===== src/rtl/tail_emitter.sv =====
// tail_emitter: serialises one instruction (header nibble + up to four tail
// nibbles of an immediate) into a nibble stream with valid/ready handshakes.
// Literal mode picks the shortest header that still sign-extends the value;
// raw mode uses the supplied header and its tail length from the shared table.
module tail_emitter #(
    parameter bit LSN_FIRST = 1'b1
) (
    input  logic        clk,
    input  logic        rst,
    input  logic        in_valid,
    output logic        in_ready,
    input  logic        in_lit,
    input  logic [3:0]  in_hdr,
    input  logic [15:0] in_imm,
    output logic        out_valid,
    input  logic        out_ready,
    output logic [3:0]  out_nib,
    output logic        out_last
);

    typedef enum logic [1:0] {
        IDLE = 2'd0,
        HDR  = 2'd1,
        TAIL = 2'd2
    } state_t;

    state_t      state_reg;
    logic [15:0] imm_reg;
    logic [2:0]  n_reg;
    logic [1:0]  cnt_reg;
    logic        in_ready_reg;
    logic        out_valid_reg;
    logic [3:0]  out_nib_reg;
    logic        out_last_reg;

    logic [3:0]  sel_hdr;
    logic [2:0]  sel_n;
    logic [3:0]  nib_arr [4];
    logic [1:0]  first_idx;
    logic [1:0]  next_idx;
    logic [3:0]  first_nib;
    logic [3:0]  next_nib;

    assign in_ready  = in_ready_reg;
    assign out_valid = out_valid_reg;
    assign out_nib   = out_nib_reg;
    assign out_last  = out_last_reg;

    // Tail length decode shared with the fetch side; unused codes carry no tail.
    function automatic logic [2:0] tail_len(input logic [3:0] h);
        logic [2:0] len;
        if (h[1:0] == 2'b00) begin
            len = 3'd1;
        end else if (h[3] && !h[1]) begin
            len = 3'd1;
        end else begin
            case (h)
                4'b0001: len = 3'd2;
                4'b0010: len = 3'd3;
                4'b0011: len = 3'd4;
                default: len = 3'd0;
            endcase
        end
        return len;
    endfunction

    // Map a tail position to the immediate nibble it carries, honouring order.
    function automatic logic [1:0] nib_index(input logic [2:0] n, input logic [1:0] pos);
        logic [1:0] k;
        if (LSN_FIRST) begin
            k = pos;
        end else begin
            // n in 1..4: (n-1-pos) mod 4 is exact because n=4 wraps to 0.
            k = n[1:0] - 2'd1 - pos;
        end
        return k;
    endfunction

    // Split the latched immediate into its four nibbles.
    genvar gi;
    generate
        for (gi = 0; gi < 4; gi++) begin : g_nib
            assign nib_arr[gi] = imm_reg[4*gi +: 4];
        end
    endgenerate

    // Choose header and tail length for the offered instruction.
    always_comb begin
        sel_hdr = in_hdr;
        sel_n   = tail_len(in_hdr);
        if (in_lit) begin
            if ((&in_imm[15:3]) || !(|in_imm[15:3])) begin
                sel_hdr = 4'b0000;
                sel_n   = 3'd1;
            end else if ((&in_imm[15:7]) || !(|in_imm[15:7])) begin
                sel_hdr = 4'b0001;
                sel_n   = 3'd2;
            end else if ((&in_imm[15:11]) || !(|in_imm[15:11])) begin
                sel_hdr = 4'b0010;
                sel_n   = 3'd3;
            end else begin
                sel_hdr = 4'b0011;
                sel_n   = 3'd4;
            end
        end
    end

    // Nibbles for the first tail slot and for the slot after the current one.
    always_comb begin
        first_idx = nib_index(n_reg, 2'd0);
        next_idx  = nib_index(n_reg, cnt_reg + 2'd1);
        first_nib = nib_arr[first_idx];
        next_nib  = nib_arr[next_idx];
    end

    // Control FSM with all handshake and stream outputs registered.
    always_ff @(posedge clk) begin
        if (rst) begin
            state_reg     <= IDLE;
            imm_reg       <= '0;
            n_reg         <= '0;
            cnt_reg       <= '0;
            in_ready_reg  <= 1'b1;
            out_valid_reg <= 1'b0;
            out_nib_reg   <= '0;
            out_last_reg  <= 1'b0;
        end else begin
            case (state_reg)
                IDLE: begin
                    if (in_valid) begin
                        imm_reg       <= in_imm;
                        n_reg         <= sel_n;
                        cnt_reg       <= '0;
                        in_ready_reg  <= 1'b0;
                        out_valid_reg <= 1'b1;
                        out_nib_reg   <= sel_hdr;
                        out_last_reg  <= (sel_n == 3'd0);
                        state_reg     <= HDR;
                    end
                end
                HDR: begin
                    if (out_ready) begin
                        if (n_reg == 3'd0) begin
                            in_ready_reg  <= 1'b1;
                            out_valid_reg <= 1'b0;
                            out_nib_reg   <= '0;
                            out_last_reg  <= 1'b0;
                            state_reg     <= IDLE;
                        end else begin
                            cnt_reg      <= '0;
                            out_nib_reg  <= first_nib;
                            out_last_reg <= (n_reg == 3'd1);
                            state_reg    <= TAIL;
                        end
                    end
                end
                TAIL: begin
                    if (out_ready) begin
                        if (({1'b0, cnt_reg} + 3'd1) == n_reg) begin
                            cnt_reg       <= '0;
                            in_ready_reg  <= 1'b1;
                            out_valid_reg <= 1'b0;
                            out_nib_reg   <= '0;
                            out_last_reg  <= 1'b0;
                            state_reg     <= IDLE;
                        end else begin
                            cnt_reg      <= cnt_reg + 2'd1;
                            out_nib_reg  <= next_nib;
                            out_last_reg <= (({1'b0, cnt_reg} + 3'd2) == n_reg);
                        end
                    end
                end
                default: begin
                    state_reg     <= IDLE;
                    in_ready_reg  <= 1'b1;
                    out_valid_reg <= 1'b0;
                    out_nib_reg   <= '0;
                    out_last_reg  <= 1'b0;
                end
            endcase
        end
    end

endmodule


===== config.mk =====
export PLATFORM = ihp-sg13g2
export DESIGN_NAME = tail_emitter
export DESIGN_NICKNAME = d
export VERILOG_FILES = /design/src/rtl/tail_emitter.sv
export SDC_FILE = /design/constraint.sdc
export NUM_CORES = 1
export LEC_CHECK = 0
export BUFFER_PORTS_ARGS = -buffer_cell sg13g2_buf_2
export CORE_MARGIN = 20
export CORE_UTILIZATION = 50
export CTS_CLUSTER_SIZE = 4
export DETAILED_ROUTE_END_ITERATION = 8
export GPL_TIMING_DRIVEN = 0
export PLACE_DENSITY_LB_ADDON = 0.08
export SYNTH_ARGS = -nofsm -noshare
export SYNTH_HDL_FRONTEND = slang
export SYNTH_SLANG_ARGS = --single-unit

===== constraint.sdc =====
create_clock -name clk -period 1 [get_ports clk]
set_input_delay 0.05 -clock clk [delete_from_list [all_inputs] [get_ports clk]]
set_output_delay 0.05 -clock clk [all_outputs]
set_load 0.005 [all_outputs]

==> impl_metrics.toml, run 1 <==
[run_status]
status = "finished with violations"
failed_checks = "negative setup slack"

[final_layout]
finalInstanceArea_um2 = 4440
layout.nets = 336
drive_above_1_share = 0.269
areaGrowthSynthToFinish_pct = 36.9
largest_reg_flops = 16
count_of_antenna_diodes_in_the_layout = 0
fill_cell_count = 289

[sta]
drv_fanout = 0
finalWorstPathRequiredPeriod_ps = 1110
hold_viol = 0
slew-limit-headroom = 0.925
final-setup-viol-count = 10
final_critical_path_setup_slack_ps = -108
fin_skew_ps = 5.79
drv_slew = 0
tightest_slew_ps = 187
clock.fmax_mhz = 902
unrepaired_setup_endpoints_after_global_routing = "true"
post-route-period-util = 1.11

[synth]
avgSynthCellArea_um2 = 15.6
ys_ff_latch = 30
dominantRegCellSynth = "dfrbpq_1"
yosys_warnings = 1
synth_seq_area_share = 0.454
mappedNetlistArea_um2 = 3240
yosys.cell_types.count = 32
synth_top_cell_by_area = "dfrbpq_1"
synthesis.instances = 208
post-synth-top-count-cell = "nand2_1"
synth.top_cells.by_count = "nand2_1 (43), dfrbpq_1 (30), a21oi_1 (27)"
synth.area.top_cells = "dfrbpq_1 (45%), nand2_1 (9.6%), a21oi_1 (7.6%)"
netlist.area_leader.share = 0.454

[min_path]
timing.hold.worst.start = "in_imm[5]"
hold_path_end = "imm_reg[5]"
timing.hold.worst_path_depth = 3
worst_hold_path_type = "input pin to flip-flop"

[detailed_routing]
detail_route.wirelength_mm = 7.47
post_dr_wirelength_cell_um = 23.6
drt_iter0_markers = 87
drc_errors = 0
detailroute.via_count = 1813
drt_pre_antenna_iters = 4
avgViaCountPerCell = 5.74
antenna_left = 0

[critical_path]
worstPathArrival_ps = 1210
worst-r2r-setup-slack_ps = -110
critical_path.slowest_cell = "dfrbpq_2"
critical_path.startpoint_type = "flip-flop"
count_of_buffering_cells_on_the_critical_path_with_inverters_included = 3
regToRegEndpoint = "out_nib[3]"
crit_path_max_fanout = 8
worst-r2r-cell-count = 8
worstSetupPathType = "flip-flop to flip-flop"
worst-endpoint-required_ps = 1100
slowest_delay_ps = 200
r2r-start = "cnt_reg[0]"
critical_path.top_delay_family = "compound AO/OA/AOI/OAI gates"
cp-end-kind = "flip-flop"
ordered_cell_list_for_the_critical_path = "buf_8 -> buf_16 -> and4_1 -> o21ai_1 -> and3_2 -> buf_8 -> a221oi_1 -> o21ai_1"

[grt]
grt_start_max_net_pins = 9
first_pass_grt_wire_length_mm = 11.5
global_route.overflow_total = 0
antenna_violations_before_repair = 0
grt_util_all_layers = 0.0751
grt_pass1_vias = 1801

[floorplanning]
design.die.area_um2 = 14500
x_dimension_of_the_die_um = 121
chipHeight_um = 121
row_count = 20
tapcell.inserted = 0
core_region_area_um2 = 6060
start_util = 0.535
io_pins = 32

[place]
buffer_ports.inserted = 31
place_congestion = 0.531
dpl_cell_area_um2 = 3830
detailed_place_hpwl_mm = 5.48

[power_and_ir_drop]
comb_power_share = 0.189
clock_share_of_power = 0.227
sw_frac_of_total = 0.207
power_frac_seq = 0.584
p_int_uw = 2450
switching_power_uw = 641
power_density_nw_per_um2 = 697
vdd.ir_drop.worst_v = 0.0149
total_leakage_power_uw = 0.130
power_uw = 3090

[job]
max-cap-violations = 0

[cts]
cts.htree.levels = 3
count_of_clock_tree_sinks = 30
master_cell_of_the_clock_root_buffer = "buf_4"
cts_buffers = 9
clock_latency_ps = 220
cts.reportedPaths.clkPinSlew_ps = 40
ctsLongestPathBuffers = 2
tritoncts = "built"
[layout by cell type, fill, tap and decap left out, types with 4 or more instances in the layout]
cell	instances
nand2_1	40
buf_2	39
tiehi	30
a21oi_1	27
dfrbpq_1	25
buf_1	23
inv_1	13
buf_4	13
o21ai_1	10
a221oi_1	9
buf_8	8
nor2_1	8
dfrbpq_2	5
a22oi_1	4
a21o_1	4
nor3_1	4
mux4_1	4
dlygate4sd3_1	4
[through the flow]
stage,std cells,util,TNS [ps],hold slack [ps],setup WS [ps]
2_1_floorplan,237,-,0,155,4.54
3_3_place_gp,268,0.618,-4230,221,-214
3_5_place_dp,279,0.631,-8230,226,-569
4_1_cts,311,0.717,-637,4.15,-92.7
5_1_grt,316,0.732,-1420,1.54,-174
6_report,316,0.732,-790,12.5,-108
[cells by family (layout without fill, tap and decap cells)]
| logic type | Yosys count | count (layout) | synth area share |
|---|---|---|---|
| xor gates and xnor gates | 2 | 2 | 0.00896 |
| and+or+nand+nor | 89 | 89 | 0.239 |
| other | 1 | 30 | 0.00224 |
| muxes | 8 | 8 | 0.0700 |
| DFF | 30 | 30 | 0.454 |
| AOI/OAI and AO/OA | 55 | 55 | 0.177 |
| buffers and inverters | 23 | 102 | 0.0493 |
[worst register-to-register path, stage by stage (launching register included)]
cell      delay (ps)
dfrbpq_2         200
buf_8             80
buf_16            60
and4_1           140
o21ai_1           70
and3_2           110
buf_8             90
a221oi_1         140
o21ai_1          100
[worst max-delay path by stage]
stage	from	end	slack, ps	cells past startpoint
after detailed placement	cnt_reg[0]	out_nib[3]	-570	9
after floorplan	cnt_reg[0]	out_nib[1]	5	7
after global placement	state_reg[1]	imm_reg[11]	-210	5
after global routing	cnt_reg[0]	out_nib[3]	-170	8
final	cnt_reg[0]	out_nib[3]	-110	8
after CTS	cnt_reg[0]	out_nib[3]	-90	8
[power by group through the flow]
stage | logic, uW | registers, uW | clock network, uW
finish | 586 | 1810 | 702
global route | 634 | 1810 | 773
CTS | 547 | 1800 | 712
detailed placement | 433 | 1820 | 0
global placement | 410 | 1820 | 0
floorplan | 270 | 1810 | 0
[area by class of cell]
| cell class | count | area [um2] | area share |
|---|---|---|---|
| multi-input combinational | 154 | 1650 | 0.372 |
| sequential | 30 | 1480 | 0.333 |
| timing repair buffer | 65 | 737 | 0.166 |
| tie | 30 | 218 | 0.0491 |
| clock buffer | 14 | 167 | 0.0376 |
| buffer | 9 | 105 | 0.0237 |
| inverter | 12 | 70.8 | 0.0160 |
| clock inverter | 2 | 10.9 | 0.00245 |
[routing by layer]
metal | global-route usage | wire (um) | up-vias | share of wire
Metal1 | - | - | 941 | -
Metal3 | 0.113 | 3090 | 50 | 0.41
Metal5 | 0 | 0 | - | 0
Metal4 | 0.00333 | 367 | 0 | 0.049
Metal2 | 0.195 | 4010 | 822 | 0.54
[timing repair]
item                                   4_1_cts  5_1_grt
endpoints found under the hold margin        3        1
resized for setup                           39       13
hold buffers                                 3        1
gates cloned                                 0        0
setup endpoints to repair                   26       24
setup buffers                               14        6
pin swaps                                   16       12
No activity file was read; power rests on OpenSTA's default activity.
==> run 2: changes to the inputs <==
- BUFFER_PORTS_ARGS: -buffer_cell sg13g2_buf_2 -> default
- CELL_PAD_IN_SITES_DETAIL_PLACEMENT: default -> 1
- CELL_PAD_IN_SITES_GLOBAL_PLACEMENT: default -> 1
- CORE_UTILIZATION: 50 -> 44
- DONT_BUFFER_PORTS: default -> 1
- MAX_ROUTING_LAYER: default -> Metal4
==> impl_metrics.toml, run 2 (same netlist as run 1, synthesis figures left out) <==
[floorplanning]
core_region_area_um2 = 6780
row_count = 21
tapcell.inserted = 0
io_pins = 32
start_util = 0.478
design.die.area_um2 = 15800
chipHeight_um = 126
x_dimension_of_the_die_um = 126

[critical_path]
count_of_buffering_cells_on_the_critical_path_with_inverters_included = 3
path_depth = 8
critPathMostFrequentCell = "a221oi_1"
worst-endpoint-required_ps = 1060
worstSetupPathType = "flip-flop to flip-flop"
cp-end-kind = "flip-flop"
worst-r2r-cell-count = 8
critical_path.slowest_cell = "a221oi_1"
critical_path.top_delay_family = "compound AO/OA/AOI/OAI gates"
crit_path_max_fanout = 3
ordered_cell_list_for_the_critical_path = "buf_8 -> buf_16 -> and4_1 -> o21ai_1 -> and3_2 -> buf_1 -> a221oi_1 -> a221oi_1"
worstPathArrival_ps = 1280
critical_path.startpoint_type = "flip-flop"
slowest_delay_ps = 200

[sta]
clock.fmax_mhz = 816
final_critical_path_setup_slack_ps = -225
final-setup-viol-count = 17
drv_fanout = 0
fin_skew_ps = 10.1
slew-limit-headroom = 0.898
finalWorstPathRequiredPeriod_ps = 1230
post-route-period-util = 1.23
timing.hold.ws_ps = 42.1
unrepaired_setup_endpoints_after_global_routing = "true"
drv_slew = 0
hold_viol = 0
tightest_slew_ps = 256

[grt]
first_pass_grt_wire_length_mm = 13.2
global_route.overflow_total = 0
groute.layer.metal3.usage = 0.0989
grt_util_all_layers = 0.107
antenna_violations_before_repair = 0
grt_start_max_net_pins = 9
grt_util_metal4 = 0.00358
gr-usage-metal2 = 0.222
grt_pass1_vias = 1920
grt-busiest-layer = "Metal2"

[detailed_routing]
detail_route.wirelength_mm = 10.6
metal4RoutedLength_um = 467
detailroute.via_count = 2015
wirelength_metal2_mm = 6.34
metal3_wirelength_mm = 3.82
drc_errors = 0
post_dr_wirelength_cell_um = 33.6
antenna_left = 0
drt_iter0_markers = 128
drt_pre_antenna_iters = 4
avgViaCountPerCell = 6.38

[final_layout]
finalInstanceArea_um2 = 4800
post_route_utilization = 0.707
seqCellArea_um2 = 1480
layout.cells.most_common_list = "buf_1 (36), tiehi (30), dfrbpq_1 (25)"
largest_reg_flops = 16
drive_above_1_share = 0.259
layout.cells.most_common = "buf_1"
layout.nets = 336
multi_input_logic_area_um2 = 1770
count_of_antenna_diodes_in_the_layout = 0
fill_cell_count = 434
areaGrowthSynthToFinish_pct = 48.0

[cts]
cts_buffers = 9
cts.reportedPaths.clkPinSlew_ps = 40
cts.htree.levels = 3
ctsLongestPathBuffers = 2
count_of_clock_tree_sinks = 30
clock_latency_ps = 230
tritoncts = "built"
master_cell_of_the_clock_root_buffer = "buf_4"

[job]
max-cap-violations = 0

[min_path]
timing.hold.worst_path_depth = 2
worst_hold_path_type = "input pin to flip-flop"

[place]
dpl_cell_area_um2 = 3550
detailed_place_hpwl_mm = 6.47
place_congestion = 0.651
buffer_ports.inserted = 0

[power_and_ir_drop]
power_density_nw_per_um2 = 688
power_uw = 3300
total_leakage_power_uw = 0.125
vdd.ir_drop.worst_v = 0.00612

[run_status]
status = "finished with violations"
failed_checks = "negative setup slack"
## run 2: cell types whose count changed in the layout (fill, tap and decap cells not counted), sizes merged
cell and delta:
buf -17, dlygate4sd2 +1, dlygate4sd3 +16
## run 2: timing repair
action,CTS,global route
gates cloned,0,0
hold buffers,21,0
resized for setup,37,49
hold endpoints to repair,20,0
setup buffers,11,24
endpoints found under the setup margin,26,20
pin swaps,21,25
## run 2: cell type report
cell class,count,area share
Buffer,9,0.0367
Clock buffer,14,0.0348
Clock inverter,2,0.00227
Inverter,12,0.0144
Multi-Input combinational cell,154,0.368
Sequential cell,30,0.308
Tie cell,30,0.0454
Timing Repair Buffer,65,0.190
## run 2: worst reg2reg max path, stage delays in order (launching register included)
cell      delay [ps]
dfrbpq_2         190
buf_8             80
buf_16            70
and4_1            80
o21ai_1           90
and3_2           180
buf_1             90
a221oi_1          80
a221oi_1         200
## run 2: through the flow
stage / cells / TNS, ps / worst slack (ps)
6_report: 316 / -1790 / -225
5_1_grt: 316 / -2810 / -284
4_1_cts: 294 / -949 / -128
3_5_place_dp: 248 / -8650 / -602
3_3_place_gp: 237 / -3190 / -156
2_1_floorplan: 237 / 0 / 4.54
## run 2: power by group
part | switching [uW] | total (uW) | internal (uW)
Combinational | 341 | 733 | 392
Clock | 349 | 741 | 391
Sequential | 65.8 | 1820 | 1760
Total | 756 | 3300 | 2540
## run 2: path summary, 6_finish.rpt
check / from / to / slack, ps
worst max-delay path: cnt_reg[0] / out_nib[1] / -230
worst min-delay path: rst / imm_reg[13] / 40
worst max register to register: cnt_reg[0] / out_nib[1] / -230
worst min register to register: imm_reg[11] / imm_reg[11] / 300
## run 2: per-layer routing
| metal | vias up | part of all wire |
|---|---|---|
| Metal5 | - | 0 |
| Metal1 | 941 | - |
| Metal2 | 1007 | 0.60 |
| Metal4 | 0 | 0.044 |
| Metal3 | 67 | 0.36 |
